File: src/rtl/wb_arbiter_pkg.sv
// rtl/wb_arbiter_pkg.sv - shared types and widths for the write-back arbiter
//
// Contents:
//   REG_W      register address width
//   DATA_W     register data width
//   NUM_REGS   number of architectural registers
//   wb_req_t   one pending register write (destination + data)
//   reg_onehot decode of a register number into a NUM_REGS-wide mask
package wb_arbiter_pkg;

   localparam int REG_W    = 3;
   localparam int DATA_W   = 16;
   localparam int NUM_REGS = 8;

   // "reg" is a reserved word, so the destination field is named rnum.
   typedef struct packed {
      logic [REG_W-1:0]  rnum;
      logic [DATA_W-1:0] data;
   } wb_req_t;

   function automatic logic [NUM_REGS-1:0] reg_onehot(input logic [REG_W-1:0] r);
      return NUM_REGS'(1) << r;
   endfunction

endpackage

File: src/rtl/wb_fifo.sv
// rtl/wb_fifo.sv - synchronous FIFO buffering ALU write-back requests
//
// Parameters:
//   DEPTH        number of entries (power of two, >= 2)
// Ports:
//   clk          clock, all state on rising edge
//   rst          synchronous active-high reset (empties the FIFO)
//   push         enqueue push_req at the tail (ignored when full)
//   push_req     request to enqueue
//   pop          dequeue the head (ignored when empty)
//   head         request at the head of the FIFO
//   full         count == DEPTH
//   empty        count == 0
//   count        number of valid entries
//   entry_valid  per storage slot: slot holds a queued request
//   entry_reg    per storage slot: destination register of that slot
module wb_fifo
   import wb_arbiter_pkg::*;
#(
   parameter int DEPTH = 2
) (
   input  logic                             clk,
   input  logic                             rst,
   input  logic                             push,
   input  wb_req_t                          push_req,
   input  logic                             pop,
   output wb_req_t                          head,
   output logic                             full,
   output logic                             empty,
   output logic [$clog2(DEPTH):0]           count,
   output logic [DEPTH-1:0]                 entry_valid,
   output logic [DEPTH-1:0][REG_W-1:0]      entry_reg
);

   localparam int PTR_W = $clog2(DEPTH);
   localparam int CNT_W = PTR_W + 1;

   wb_req_t          slots [DEPTH];
   logic [PTR_W-1:0] wr_ptr;
   logic [PTR_W-1:0] rd_ptr;
   logic [PTR_W-1:0] offs;
   logic             do_push;
   logic             do_pop;

   assign full    = (count == CNT_W'(DEPTH));
   assign empty   = (count == '0);
   assign do_push = push && !full;
   assign do_pop  = pop && !empty;
   assign head    = slots[rd_ptr];

   // Pointers wrap naturally because DEPTH is a power of two.
   always_ff @(posedge clk) begin
      if (rst) begin
         wr_ptr <= '0;
         rd_ptr <= '0;
         count  <= '0;
      end else begin
         if (do_push) wr_ptr <= wr_ptr + PTR_W'(1);
         if (do_pop)  rd_ptr <= rd_ptr + PTR_W'(1);
         case ({do_push, do_pop})
            2'b10:   count <= count + CNT_W'(1);
            2'b01:   count <= count - CNT_W'(1);
            default: count <= count;
         endcase
      end
   end

   // Storage needs no reset; validity is tracked by the pointers and count.
   always_ff @(posedge clk) begin
      if (do_push) slots[wr_ptr] <= push_req;
   end

   // A slot is live when its distance from the read pointer is below count.
   always_comb begin
      offs        = '0;
      entry_valid = '0;
      entry_reg   = '0;
      for (int i = 0; i < DEPTH; i++) begin
         offs           = PTR_W'(i) - rd_ptr;
         entry_valid[i] = ({1'b0, offs} < count);
         entry_reg[i]   = slots[i].rnum;
      end
   end

endmodule

File: src/rtl/wb_arbiter.sv
// rtl/wb_arbiter.sv - write-back arbiter for the register file write port
//
// Shares the single register-file write port between the memory-load path
// (priority) and the ALU result path (buffered in wb_fifo). A starvation
// counter forces an ALU grant after MAX_WAIT consecutive memory wins.
//
// Optional feature macro: WB_DROP_R0_EN
//   defined   - grants targeting r0 are consumed but never written; busy[0]=0
//   undefined - r0 is written like any other register
//
// Parameters:
//   DEPTH      ALU FIFO entries (power of two, >= 2)
//   MAX_WAIT   memory wins tolerated against a non-empty FIFO (1..15)
// Ports:
//   clk        clock
//   rst        synchronous active-high reset
//   alu_valid  ALU result offered
//   alu_ready  FIFO can accept (!full)
//   alu_reg    ALU destination register
//   alu_data   ALU result
//   mem_valid  load result offered
//   mem_ready  load accepted this cycle (!force_alu)
//   mem_reg    load destination register
//   mem_data   load data
//   wreg       registered write address
//   wd         registered write data
//   skip       registered, 1 = no write this cycle
//   busy       per-register pending-write mask (FIFO + output stage)
module wb_arbiter
   import wb_arbiter_pkg::*;
#(
   parameter int DEPTH    = 2,
   parameter int MAX_WAIT = 3
) (
   input  logic                 clk,
   input  logic                 rst,
   input  logic                 alu_valid,
   output logic                 alu_ready,
   input  logic [REG_W-1:0]     alu_reg,
   input  logic [DATA_W-1:0]    alu_data,
   input  logic                 mem_valid,
   output logic                 mem_ready,
   input  logic [REG_W-1:0]     mem_reg,
   input  logic [DATA_W-1:0]    mem_data,
   output logic [REG_W-1:0]     wreg,
   output logic [DATA_W-1:0]    wd,
   output logic                 skip,
   output logic [NUM_REGS-1:0]  busy
);

`ifdef WB_DROP_R0_EN
   localparam bit DROP_R0 = 1'b1;
`else
   localparam bit DROP_R0 = 1'b0;
`endif

   wb_req_t                      head;
   wb_req_t                      alu_req;
   wb_req_t                      sel_req;
   logic                         full;
   logic                         empty;
   logic [$clog2(DEPTH):0]       count;
   logic [DEPTH-1:0]             entry_valid;
   logic [DEPTH-1:0][REG_W-1:0]  entry_reg;
   logic [3:0]                   wait_cnt;
   logic                         force_alu;
   logic                         grant_alu;
   logic                         grant_mem;
   logic                         alu_push;

   assign alu_req   = '{rnum: alu_reg, data: alu_data};
   assign force_alu = (wait_cnt == 4'(MAX_WAIT)) && !empty;
   assign alu_ready = !full;
   assign mem_ready = !force_alu;
   assign alu_push  = alu_valid && alu_ready;

   // Memory wins unless the FIFO head is being forced; an idle memory side
   // lets the FIFO head through.
   assign grant_alu = !empty && (force_alu || !mem_valid);
   assign grant_mem = mem_valid && !force_alu;
   assign sel_req   = grant_alu ? head : '{rnum: mem_reg, data: mem_data};

   wb_fifo #(
      .DEPTH (DEPTH)
   ) u_fifo (
      .clk         (clk),
      .rst         (rst),
      .push        (alu_push),
      .push_req    (alu_req),
      .pop         (grant_alu),
      .head        (head),
      .full        (full),
      .empty       (empty),
      .count       (count),
      .entry_valid (entry_valid),
      .entry_reg   (entry_reg)
   );

   always_ff @(posedge clk) begin
      if (rst) begin
         wreg     <= '0;
         wd       <= '0;
         skip     <= 1'b1;
         wait_cnt <= '0;
      end else begin
         if (grant_alu || grant_mem) begin
            wreg <= sel_req.rnum;
            wd   <= sel_req.data;
            skip <= DROP_R0 && (sel_req.rnum == '0);
         end else begin
            skip <= 1'b1;
         end

         // Counts memory wins only while an ALU entry is waiting.
         if (empty || grant_alu)
            wait_cnt <= '0;
         else if (grant_mem)
            wait_cnt <= wait_cnt + 4'd1;
      end
   end

   always_comb begin
      busy = '0;
      for (int i = 0; i < DEPTH; i++) begin
         if (entry_valid[i]) busy = busy | reg_onehot(entry_reg[i]);
      end
      if (!skip) busy = busy | reg_onehot(wreg);
`ifdef WB_DROP_R0_EN
      busy[0] = 1'b0;
`endif
   end

   logic unused_count;
   assign unused_count = ^count;

endmodule

File: config.mk
export PLATFORM = ihp-sg13g2
export DESIGN_NAME = wb_arbiter
export DESIGN_NICKNAME = d
export VERILOG_FILES = /design/src/rtl/wb_arbiter_pkg.sv /design/src/rtl/wb_fifo.sv /design/src/rtl/wb_arbiter.sv
export SDC_FILE = /design/constraint.sdc
export NUM_CORES = 1
export LEC_CHECK = 0
export ABC_AREA = 1
export BUFFER_PORTS_ARGS = -buffer_cell sg13g2_buf_4
export CAP_MARGIN = 15
export CORE_UTILIZATION = 40
export CTS_CLUSTER_SIZE = 4
export DETAILED_ROUTE_END_ITERATION = 8
export GPL_TIMING_DRIVEN = 0
export REMOVE_ABC_BUFFERS = 1
export SETUP_SLACK_MARGIN = 0.3
export SLEW_MARGIN = 25
export SYNTH_ARGS = -nofsm -noshare
export SYNTH_HDL_FRONTEND = slang
export SYNTH_HIERARCHICAL = 1
export SYNTH_SLANG_ARGS = --single-unit
File: constraint.sdc
create_clock -name clk -period 1.1 [get_ports clk]
set_input_delay 0.22 -clock clk [delete_from_list [all_inputs] [get_ports clk]]
set_output_delay 0.22 -clock clk [all_outputs]
set_load 0.02 [all_outputs]
== Word level (Yosys, flattened, before mapping) ==
Memory sizes are Yosys's and may differ from the RTL's. A register that Yosys moved wholly into a read port is not among the register bits.
Index checks and enable logic that the tools add are counted.

* Bits in registers: 28
* Memory bits (writable): 38
* Input bits: 42
* Output and inout port bits: 30
* Logic and storage cells: 52
* Memories kept: 1

* Add/sub/neg operators: 7
* Order comparisons: 2
* Equality and inequality tests: 4
* Shift operators: 3
* Muxes and demuxes: 10
* Bitwise logic cells: 2
* Reduce and logical (&&, ||, !) cells: 16

{| class="wikitable"
|+ Memories
! name !! words !! width !! read ports !! clocked after memory_dff !! wr ports !! RTL line !! text
|-
| u_fifo.slots || 2 || 19 || 3 || 1 || 1 || wb_fifo.sv:38 || <nowiki>wb_req_t slots [DEPTH];</nowiki>
|}

{| class="wikitable"
|+ Operators by type and width
! cell !! count
|-
| $mux 8 || 3
|-
| $shl 1x3->8 const A || 3
|-
| $mux 19 || 1
|-
| $or 8x8->8 || 2
|-
| $logic_and 1x1->1 || 6
|-
| $mux 1 || 5
|-
| $add 4x1->4 const B || 1
|-
| $eq 2x2->1 const B || 2
|-
| $eq 4x2->1 const B || 1
|-
| $logic_not 1->1 || 4
|-
| $lt 1x2->1 || 2
|-
| $pmux 2 s2 || 1
|-
| $logic_or 1x1->1 || 3
|-
| $add 1x1->1 const B || 2
|-
| $add 2x1->2 const B || 1
|-
| $eq 2x1->1 const B || 1
|-
| $logic_not 2->1 || 1
|-
| $reduce_bool 2->1 || 1
|-
| $reduce_or 2->1 || 1
|-
| $sub 1x1->1 const A || 2
|-
| $sub 2x1->2 const B || 1
|}

== Logic depth before layout (Yosys ltp) ==
Gate-level depths: netlist (run 1).

* Word-level depth: 8
* Mapped depth: 13

== By module ==
The synthesis (run 1) kept the hierarchy.

{| class="wikitable"
|+ Modules (own cells, without submodules)
! module !! instances !! cells each !! area an instance (sq um) !! sequential area each (sq um)
|-
| wb_fifo || 1 || 207 || 3648.8 || 2106.5
|-
| wb_arbiter || 1 || 237 || 3030.0 || 1175.7
|}

== Worst setup path after synthesis (run 1) ==
OpenSTA, ideal clock, no wires.

* Path kind: register -> register
* From: reg u_fifo.count[1]
* To: reg u_fifo.count[1]
* Setup time: 0.120 ns
* Arrival time: 1.075 ns
* Data required time: 0.980 ns
* Setup slack: -0.095 ns
* Cell stages (with the launch flop): 14
* Buffers on the path: 1
* Clock period less this slack: 1.195 ns
* Cells stage by stage: dfrbpq_1 > nor2_1 > nor2_1 > nand2_2 > nand2_2 > nand2_2 > buf_8 > inv_1 > inv_1 > nand2_1 > nand2_1 > nand2_1 > nand2_1 > nor2b_1

* Word-level cells in the longest chain between the ends: 8
* Elaborated cells between the ends (all ways): 16
* Classes of those cells: add/sub (2); eq/ne (3); mux (1); reduce/logical (10)

{| class="wikitable"
|+ RTL lines
! element !! RTL line !! text
|-
| from (decl) || wb_fifo.sv:30 || <nowiki>output logic [$clog2(DEPTH):0] count,</nowiki>
|-
| from (signal assigned) || wb_fifo.sv:61 || <nowiki>2'b10: count <= count + CNT_W'(1);</nowiki>
|-
| from (signal assigned) || wb_fifo.sv:62 || <nowiki>2'b01: count <= count - CNT_W'(1);</nowiki>
|-
| from (signal assigned) || wb_fifo.sv:63 || <nowiki>default: count <= count;</nowiki>
|-
| $logic_not 2->1 (*) || wb_fifo.sv:46 || <nowiki>assign empty = (count == '0);</nowiki>
|-
| named net empty || wb_arbiter.sv:61 || <nowiki>logic empty;</nowiki>
|-
| $logic_not 1->1 (*) || wb_arbiter.sv:72, wb_arbiter.sv:79 ||
|-
| $logic_and 1x1->1 || wb_arbiter.sv:72 || <nowiki>assign force_alu = (wait_cnt == 4'(MAX_WAIT)) && !empty;</nowiki>
|-
| $logic_or 1x1->1 || wb_arbiter.sv:79 || <nowiki>assign grant_alu = !empty && (force_alu || !mem_valid);</nowiki>
|-
| $logic_and 1x1->1 (*) || wb_arbiter.sv:79 ||
|-
| named net grant_alu || wb_arbiter.sv:67 || <nowiki>logic grant_alu;</nowiki>
|-
| $logic_and 1x1->1 (*) || wb_fifo.sv:48 || <nowiki>assign do_pop = pop && !empty;</nowiki>
|-
| $eq 2x1->1 or $eq 2x2->1 (tied branches) || wb_fifo.sv:60 || <nowiki>case ({do_push, do_pop})</nowiki>
|-
| $pmux 2 s2 or $reduce_bool 2->1 (tied branches) || n/a ||
|}

The timed path passes the listed nets; every way through them passes the cells marked *.
A chain may end at the register's enable or synchronous reset.

== Final worst setup path (run 1) ==
* From: reg u_fifo.count[0]
* To: reg u_fifo.rd_ptr

* Word-level cells in the longest chain between the ends: 6

{| class="wikitable"
|+ RTL lines
! element !! RTL line !! text
|-
| $logic_not 2->1 (*) || wb_fifo.sv:46 ||
|-
| named net empty || wb_arbiter.sv:61 ||
|-
| $logic_not 1->1 (*) || wb_arbiter.sv:72, wb_arbiter.sv:79 ||
|-
| $logic_and 1x1->1 || wb_arbiter.sv:72 ||
|-
| $logic_or 1x1->1 || wb_arbiter.sv:79 ||
|-
| $logic_and 1x1->1 (*) || wb_arbiter.sv:79 ||
|-
| named net grant_alu || wb_arbiter.sv:67 ||
|-
| $logic_and 1x1->1 (*) || wb_fifo.sv:48 ||
|-
| to (signal assigned) || wb_fifo.sv:59 || <nowiki>if (do_pop) rd_ptr <= rd_ptr + PTR_W'(1);</nowiki>
|-
| to (decl) || wb_fifo.sv:40 || <nowiki>logic [PTR_W-1:0] rd_ptr;</nowiki>
|}

Marks and branches as above.

==> qor.txt, run 1 <==
Leak: 440 nW
Syn Std Cell Area: 6680 sq um
Int Power: 0.00806 W
Antenna Cells: 0
critical path data required time: 1.30 ns
DRC violations left: 0
Core Rows: 33
Yosys top cell area share: 49.1%
initial antenna violation count: 0
syn_area_per_cell: 15.0 sq um
highest clock rate: 0.691 GHz
share of layout cells above drive strength 1: 33.4%
Synth cell types: 27
Worst setup SP type: register
Worst-path clk slew: 0.03 ns
Die Y: 164 um
Max Slew Vio Count: 0
Port Buffers: 71
Yosys warning count: 4
largest net degree at the start of global routing: 17
Gate power share: 37.9%
setup tns final: -19.43 ns
H-tree depth: 4
post-layout util: 66.6%
final antenna-violating net count: 0
RD Place Congestion: 0.482
Tot GR Track Use: 8.03%
RSZ-0062 raised after global routing: true
DR vias: 3636
count leader, synth: nand2_1
Yosys reg bits: 67
DIE AREA: 27000 sq um
final worst slack: -0.348 ns
number of global-route vias before repair: 3496
Final Net Count: 741
Layout Skew: 0.00382 ns
sequential share of power: 45.3%
failing checks: max-fanout violations, negative setup slack
overall die width: 164 um
post-synthesis instance total: 444
CTS tree: built
CTS root buf: buf_4
Main synth FF type: dfrbpq_1
HP Class: in -> reg
Clock Tree Buf Depth: 2
status: finished, violations left
final setup vio count: 76
DRT Wirelength: 16600 um
Net Switching: 0.00303 W
fin area: 10700 sq um
Max Cap Violations: 0
peak supply drop: 21700 uV
pwr dens: 1040 nW/um^2
Tap Count: 0
Layout area overhead: 60.1%
Least-Margin Pin Slew: 0.274 ns
Final period util: 132%
Switching Share: 27.3%
global-route wire length before repair: 23700 um
Crit Path Category: reg -> reg
top cells by count, synth: nand2_1, inv_1, dfrbpq_1
Vias/cell: 5.12
total grt overflow: 0
routed wire length per instance: 23.4 um
most area-consuming cells after synthesis: dfrbpq_1, nand2_1, nand3_1
DP HPWL: 10100 um
max-fanout violation count: 1
final hold vios: 0
worst rel slew slack: 89.1%
number of CTS-inserted buffers: 17
CP Capture Type: register
DRT Pass-1 Iters: 5
largest area contributor in the netlist: dfrbpq_1
placed inst area: 8040 sq um
register area share after synthesis: 49.1%
Critical Path AT: 1.65 ns
Core Footprint: 16000 sq um
Iter 0 DRT Violations: 300
CTS sink count: 67
crit path max fanout: 3
io pins: 72
Initial Utilization: 41.6%
Worst-Skew Late Latency: 0.33 ns
fin crit period: 1.45 ns
fillers: 763
Clk pwr share: 16.8%
per-layer routing:
layer | wire [um] | vias up | GRT usage, %
Metal4 | 1200 | 2 | 0.102
Metal2 | 9370 | 1549 | 22.4
Metal3 | 6050 | 166 | 11.0
Metal1 | - | 1919 | -
Metal5 | 18 | - | 0
critical path, stage by stage (launching register included):
cell and delay (ns):
dfrbpq_2 0.21, buf_2 0.09, nor2_2 0.04, buf_2 0.08, buf_8 0.08, nor2_2 0.06
nand2_2 0.07, nand2_2 0.05, buf_8 0.08, buf_16 0.06, nand2_2 0.07, buf_8 0.10
inv_8 0.03, inv_8 0.02, nor2_2 0.05, xnor2_1 0.11, nor2_1 0.11
cells by family after synthesis:
kind of cell	synth area share [%]
and+or+nand+nor	26.5
buffers and inverters	12.4
DFF	49.1
AOI/OAI and AO/OA	5.92
muxes	5.16
xor gates and xnor gates	0.652
other	0.217
state kept, by name (all words and copies together), names as in the netlist, named ones only:
register       cells
u_fifo/count       2
skip               1
wd                16
wait_cnt           4
u_fifo/rd_ptr      1
u_fifo/wr_ptr      1
wreg               3
u_fifo/slots      38
path summary, 6_finish.rpt:
| check | start | endpoint | slack [ns] | depth (start not counted) |
|---|---|---|---|---|
| setup / recovery | u_fifo/count[0] | u_fifo/rd_ptr | -0.35 | 16 |
| setup reg to reg | u_fifo/count[0] | u_fifo/rd_ptr | -0.35 | 16 |
| hold reg to reg | wait_cnt[0] | wait_cnt[0] | 0.28 | 1 |
| hold / removal | rst | register | 0.07 | 2 |
power by group through the flow:
| stage | Clock, W | Combinational, W | Sequential, W |
|---|---|---|---|
| CTS | 0.00189 | 0.00373 | 0.00498 |
| global placement | 0 | 0.00227 | 0.00496 |
| floorplan | 0 | 0.00143 | 0.00496 |
| detailed placement | 0 | 0.00247 | 0.00494 |
| global route | 0.00202 | 0.00453 | 0.00509 |
| finish | 0.00186 | 0.00420 | 0.00502 |
placed cells by master (no fill, tap or decap), types with 2 or more instances in the layout:
cell type	netlist	layout
a21oi_2	1	2
buf_1	8	68
buf_16	0	20
buf_2	3	15
buf_4	4	53
buf_8	9	57
dfrbpq_1	67	43
dfrbpq_2	0	24
inv_1	77	85
inv_2	2	3
inv_4	2	4
inv_8	0	2
mux2_1	19	19
nand2_1	86	71
nand2_2	25	40
nand3_1	52	52
nand4_1	20	20
nor2_1	12	3
nor2_2	1	10
nor2b_2	1	4
nor3_2	1	2
o21ai_1	41	41
tiehi	2	67
xnor2_1	2	2
metrics by stage:
stage	hold slack (ns)	worst slack, ns	power (W)	instances
after floorplan	0.255	-0.371	0.00640	484
after global placement	0.272	-0.819	0.00722	555
after detailed placement	0.281	-0.906	0.00741	587
after CTS	0.0261	-0.252	0.0106	679
after global routing	0.0387	-0.458	0.0116	710
final	0.0656	-0.348	0.0111	710
final cells by class:
type,instances,area (sq um),area share [%]
multi-input cells,269,2670,24.9
repair buffers,196,3260,30.5
tie cells,67,486,4.55
inverters,81,494,4.61
clock inverters,13,70.8,0.662
flip-flops and latches,67,3330,31.1
clock buffers,17,392,3.66
what timing repair did:
| action | 4_1_cts | 5_1_grt |
|---|---|---|
| hold buffers | 0 | 0 |
| setup buffers | 62 | 31 |
| pin swaps | 36 | 15 |
| setup endpoints to repair | 97 | 97 |
| resized for setup | 180 | 39 |
Note: power is estimated with default switching activity, not from simulation.
==> run 2, diff against run 1 <==
--- a/config.mk
+++ b/config.mk
@@ -12,6 +12,7 @@
 export CTS_CLUSTER_SIZE = 4
 export DETAILED_ROUTE_END_ITERATION = 8
 export GPL_TIMING_DRIVEN = 0
+export PLACE_DENSITY = 0.74
 export REMOVE_ABC_BUFFERS = 1
 export SETUP_SLACK_MARGIN = 0.3
 export SLEW_MARGIN = 25
==> run 2 against run 1 <==
Net effect: largest cell class unchanged; die area unchanged; flip-flop and latch count is the same; power fell by 1.6%; clock-buffer cell count unchanged; critical endpoint is now busy[5]; fmax is 3.6% higher; non-clock buffer count decreased by 35; design area fell by 3.1%; register-to-register slack better by 0.098 ns; the run still ends with max-fanout violations, negative setup slack unresolved; largest power group unchanged; combinational power fell by 4%.
==> qor.txt, run 2 (same netlist as run 1, synthesis figures left out) <==
HP Start: rst
final worst slack: -0.298 ns (+0.0500 ns)
crit path max fanout: 5 (+2)
Layout Skew: 0.00740 ns (+0.00358 ns)
critical path data required time: 0.88 ns (-0.42 ns)
Crit Path Category: reg -> out
commonest cells after routing, fill and taps aside: inv_1, nand2_1, tiehi
H-tree depth: 4 (unchanged)
CP Capture Type: output pin
DRC violations left: 0 (unchanged)
DRT Pass-1 Iters: 4 (-1)
largest registers: u_fifo/slots x38, wd x16, wait_cnt x4
Worst-path clk slew: 0.03 ns (about the same)
share of layout cells above drive strength 1: 33.5% (+0.10 points)
Initial Utilization: 41.6% (unchanged)
DRT Wirelength: 15600 um (-6.1%)
overall die width: 164 um (unchanged)
setup tns final: -11.58 ns (+7.85 ns)
pwr dens: 1050 nW/um^2 (+1.5%)
reg2reg end: wreg[0]
Critical Path AT: 1.18 ns (-0.47 ns)
Worst R2R Setup Slack: -0.25 ns (+0.10 ns)
Core Rows: 33 (unchanged)
FF-to-FF path depth: 16 (unchanged)
HP Class: in -> reg
Iter 0 DRT Violations: 198 (-34%)
Final period util: 127% (-4.5 points)
number of CTS-inserted buffers: 17 (unchanged)
RD Place Congestion: 0.516 (+7.1%)
commonest non-fill, non-tap cell in the layout: inv_1
status: finished, violations left
final hold vios: 0 (unchanged)
Core Footprint: 16000 sq um (unchanged)
Most flops, register: u_fifo/slots
RSZ-0062 raised after global routing: true
worst rel slew slack: 92.2% (+3.2 points)
global-route wire length before repair: 23200 um (-1.9%)
final setup vio count: 75 (-1.3%)
Least-Margin Pin Slew: 0.195 ns (-0.0792 ns)
failing checks: max-fanout violations, negative setup slack
Tap Count: 0 (unchanged)
io pins: 72 (unchanged)
pre-CTS setup slack: -0.947 ns (-0.0415 ns)
Die Y: 164 um (unchanged)
Worst setup SP type: register
Vias/cell: 5.16 (+0.85%)
fillers: 811 (+6.3%)
post-layout util: 64.6% (-2.1 points)
routed wire length per instance: 23.1 um (-1.3%)
Tot GR Track Use: 7.80% (-0.23 points)
DP HPWL: 10500 um (+4.2%)
initial antenna violation count: 0 (unchanged)
WHS Path Cells: 2 (unchanged)
Max Cap Violations: 0 (unchanged)
reg2reg start: u_fifo/count[0]
Final Net Count: 706 (-4.7%)
highest clock rate: 0.715 GHz (+3.6%)
CTS root buf: buf_4
CTS sink count: 67 (unchanged)
DIE AREA: 27000 sq um (unchanged)
number of global-route vias before repair: 3458 (-1.1%)
max-fanout violation count: 1 (unchanged)
Port Buffers: 71 (unchanged)
peak supply drop: 14600 uV (-33%)
total grt overflow: 0 (unchanged)
max reg flops: 38 (unchanged)
Worst-Skew Late Latency: 0.34 ns (about the same)
Max Slew Vio Count: 0 (unchanged)
Layout area overhead: 55.2%
CTS tree: built
Clock Tree Buf Depth: 2 (unchanged)
total power: 0.0109 W (-1.6%)
final antenna-violating net count: 0 (unchanged)
fin crit period: 1.40 ns (-0.0500 ns)
Antenna Cells: 0 (unchanged)
DR vias: 3486 (-4.1%)
largest net degree at the start of global routing: 17 (unchanged)
Leak: 453 nW (+3.0%)
-- run 2: layout make-up --
class                           instances  area [sq um]  share of cell area (%)
Clock buffer                           17           392                    3.78
Clock inverter                         13          70.8                   0.683
Inverter                               81           494                    4.76
Multi-Input combinational cell        269          2640                    25.5
Sequential cell                        67          3320                    32.0
Tie cell                               67           486                    4.69
Timing Repair Buffer                  161          2960                    28.6
-- run 2: report_power, final --
part	switching (W)	internal, W
registers	0.000446	0.00456
clock network	0.000743	0.00113
logic	0.00175	0.00227
total	0.00294	0.00797
-- run 2: repair_timing --
action,in CTS,in global routing
hold buffers,0,0
pin swaps,29,16
setup endpoints to repair,97,97
setup buffers,32,25
endpoints found under the hold margin,0,0
gates resized for setup,148,58
-- run 2: per-stage QoR --
stage | hold WS (ns) | std cells | area (sq um)
after floorplan | 0.255 | 484 | 6780
after global placement | 0.269 | 555 | 7810
after detailed placement | 0.269 | 588 | 8050
after CTS | 0.0361 | 650 | 9670
after global routing | 0.0406 | 675 | 10400
final | 0.0532 | 675 | 10400
-- run 2: worst max path at each step --
stage	endpoint	startpoint	depth (start not counted)	slack, ns
2_1_floorplan	u_fifo/count[1]	u_fifo/count[1]	12	-0.37
3_3_place_gp	u_fifo/count[1]	u_fifo/count[1]	12	-0.79
3_5_place_dp	u_fifo/count[1]	u_fifo/count[1]	16	-0.95
4_1_cts	busy[5]	u_fifo/count[0]	8	-0.26
5_1_grt	busy[5]	u_fifo/rd_ptr	7	-0.38
6_report	busy[5]	u_fifo/rd_ptr	7	-0.30
-- run 2: routing by layer --
metal	track usage [%]	up-vias	routed length [um]
Metal2	20.9	1566	9180
Metal3	11.3	69	5990
Metal1	-	1851	-
Metal5	0	-	0
Metal4	0.187	0	456
-- run 2: worst max-delay path, cell delays in order, from the launching register on --
cell	delay [ns]
dfrbpq_1	0.21
o21ai_1	0.14
buf_2	0.14
nand2_2	0.07
inv_4	0.04
nand3_1	0.07
nand3_1	0.07
buf_4	0.11
==> run 3, diff against run 2 <==
--- a/config.mk
+++ b/config.mk
@@ -9,7 +9,7 @@
 export BUFFER_PORTS_ARGS = -buffer_cell sg13g2_buf_4
 export CAP_MARGIN = 15
 export CORE_UTILIZATION = 40
-export CTS_CLUSTER_SIZE = 4
+export CTS_BUF_LIST = sg13g2_buf_8
 export DETAILED_ROUTE_END_ITERATION = 8
 export GPL_TIMING_DRIVEN = 0
 export PLACE_DENSITY = 0.74
==> run 3 against run 2 <==
Net effect: the run still ends with max-fanout violations, negative setup slack unresolved; highest routed layer unchanged; global-route usage barely moved; cell count rose by 0.30%; power fell by 0.48%; setup slack improved by 0.079 ns; sequential share of layout area fell by 0.40 points; critical path type is now reg -> reg; combinational power barely moved; largest power group unchanged; sequential power barely moved.
==> qor.txt, run 3 (same netlist as run 1, synthesis figures left out) <==
status: finished, violations left
failing checks: max-fanout violations, negative setup slack
Metal2 Use GR: 20.9% (+0.068 points)
max-fanout violation count: 1 (unchanged)
io pins: 72 (unchanged)
initial antenna violation count: 0 (unchanged)
Layout Skew: 0.00692 ns (-0.000488 ns)
Core Footprint: 16000 sq um (unchanged)
largest registers: u_fifo/slots x38, wd x16, wait_cnt x4
commonest non-fill, non-tap cell in the layout: inv_1
Leak: 449 nW (-0.88%)
overall die width: 164 um (unchanged)
Final period util: 120% (-7.2 points)
DRT Wirelength: 15400 um (-1.6%)
sequential share of power: 45.9% (about the same)
final hold vios: 0 (unchanged)
Worst-path clk slew: 0.03 ns (about the same)
Tot GR Track Use: 7.77% (-0.034 points)
Layout area overhead: 55.9%
routed wire length per instance: 22.7 um (-1.9%)
DP HPWL: 10500 um (unchanged)
crit path max fanout: 3 (-2)
Most flops, register: u_fifo/slots
Metal4 usage: 0.0170% (-0.17 points)
peak supply drop: 21000 uV (+43%)
largest net degree at the start of global routing: 17 (unchanged)
share of layout cells above drive strength 1: 33.1% (-0.39 points)
CP Capture Type: register
Gate power share: 36.7% (-0.2 points)
DRT Pass-1 Iters: 4 (unchanged)
Least-Margin Pin Slew: 0.173 ns (-0.0218 ns)
Worst-Skew Late Latency: 0.23 ns (-0.11 ns)
WHS Path Cells: 2 (unchanged)
reg2reg start: u_fifo/count[1]
Initial Utilization: 41.6% (unchanged)
HP Start: rst
fin crit period: 1.32 ns (-0.0794 ns)
Antenna Cells: 0 (unchanged)
number of CTS-inserted buffers: 17 (unchanged)
commonest cells after routing, fill and taps aside: inv_1, nand2_1, buf_4, tiehi, dfrbpq_1
final setup vio count: 73 (-2.7%)
Clk pwr share: 17.4% (+0.2 points)
max reg flops: 38 (unchanged)
global-route wire length before repair: 23100 um (-0.52%)
HP Class: in -> reg
post-layout util: 64.9% (+0.32 points)
Tap Count: 0 (unchanged)
Critical Path AT: 1.43 ns (+0.25 ns)
Iter 0 DRT Violations: 165 (-17%)
Int Power: 0.00793 W (-0.49%)
Vias/cell: 5.12 (-0.90%)
Worst setup SP type: register
hold buffers post-CTS: 0 (unchanged)
Crit Path Category: reg -> reg
FF-to-FF path depth: 15 (-1)
DIE AREA: 27000 sq um (unchanged)
DR vias: 3465 (-0.60%)
critical path data required time: 1.21 ns (+0.33 ns)
reg2reg end: u_fifo/count[1]
multi-input logic area: 2670 sq um (+1.1%)
H-tree depth: 4 (unchanged)
worst rel slew slack: 93.1% (+0.87 points)
Net Switching: 0.00293 W (-0.46%)
setup tns final: -9.64 ns (+1.94 ns)
CTS sink count: 67 (unchanged)
RD Place Congestion: 0.516 (unchanged)
Max Slew Vio Count: 0 (unchanged)
Port Buffers: 71 (unchanged)
RSZ-0062 raised after global routing: true
total power: 0.0109 W (-0.48%)
pwr dens: 1040 nW/um^2 (-0.96%)
CTS tree: built
register area: 3290 sq um (-0.76%)
Die Y: 164 um (unchanged)
final worst slack: -0.218 ns (+0.0794 ns)
Switching Share: 27.0% (about the same)
fillers: 801 (-1.2%)
number of global-route vias before repair: 3439 (-0.55%)
CTS root buf: buf_8
Worst R2R Setup Slack: -0.22 ns (+0.03 ns)
Max Cap Violations: 0 (unchanged)
GRT Metal3 Usage: 11.2% (-0.040 points)
highest clock rate: 0.758 GHz (+6.0%)
GRT busiest layer: Metal2
Core Rows: 33 (unchanged)
total grt overflow: 0 (unchanged)
DRC violations left: 0 (unchanged)
Final Net Count: 708 (+0.28%)
final antenna-violating net count: 0 (unchanged)
Clock Tree Buf Depth: 2 (unchanged)
## run 3: cell count changes in the layout (fill, tap and decap cells not counted), sizes merged
cell	change
buf	+2
## run 3: power by group through the flow
stage	Combinational (W)	Clock, W	Sequential, W
after floorplan	0.00143	0	0.00496
after global placement	0.00225	0	0.00495
after detailed placement	0.00250	0	0.00495
after CTS	0.00335	0.00192	0.00493
after global routing	0.00431	0.00204	0.00506
final	0.00399	0.00189	0.00498
## run 3: how the worst max path moves through the flow
stage	from	endpoint	slack (ns)	cells past startpoint
after floorplan	u_fifo/count[1]	u_fifo/count[1]	-0.37	12
after global placement	u_fifo/count[1]	u_fifo/count[1]	-0.79	12
after detailed placement	u_fifo/count[1]	u_fifo/count[1]	-0.95	16
after CTS	u_fifo/count[0]	busy[4]	-0.18	6
after global routing	u_fifo/count[1]	u_fifo/count[1]	-0.30	15
final	u_fifo/count[1]	u_fifo/count[1]	-0.22	15
## run 3: routing by layer
metal	wire (um)	share of wire, %
Metal5	0	0
Metal2	9170	60
Metal3	5810	38
Metal4	386	2.5
## run 3: what timing repair did
action                                  in CTS  in global routing
cloned                                       0                  0
pin swaps                                   29                 25
hold endpoints to repair                     0                  0
gates resized for setup                    130                 66
setup buffers                               30                 29
endpoints found under the setup margin      80                 80
## run 3: area by class of cell
cell class / instances / area share, %
Tie cell: 67 / 4.67
Timing Repair Buffer: 163 / 28.8
Multi-Input combinational cell: 269 / 25.6
Sequential cell: 67 / 31.6
Clock buffer: 17 / 3.85
Clock inverter: 13 / 0.679
Inverter: 81 / 4.76
## run 3: stage by stage
step | setup WS [ns] | cell area (sq um) | instances | hold slack (ns)
global placement | -0.787 | 7810 | 555 | 0.269
global route | -0.301 | 10400 | 677 | 0.162
finish | -0.218 | 10400 | 677 | 0.170
detailed placement | -0.947 | 8050 | 588 | 0.269
floorplan | -0.371 | 6780 | 484 | 0.255
CTS | -0.177 | 9630 | 648 | 0.148
## run 3: critical path, stage by stage (launching register included)
cell and delay (ns):
dfrbpq_2 0.20, buf_1 0.08, buf_2 0.09, nand2_2 0.06
buf_1 0.08, buf_1 0.06, buf_1 0.06, buf_1 0.06
buf_1 0.07, buf_1 0.06, buf_1 0.07, buf_2 0.08
nand2_2 0.04, nand2_1 0.06, nand2_1 0.05, nor2b_1 0.09
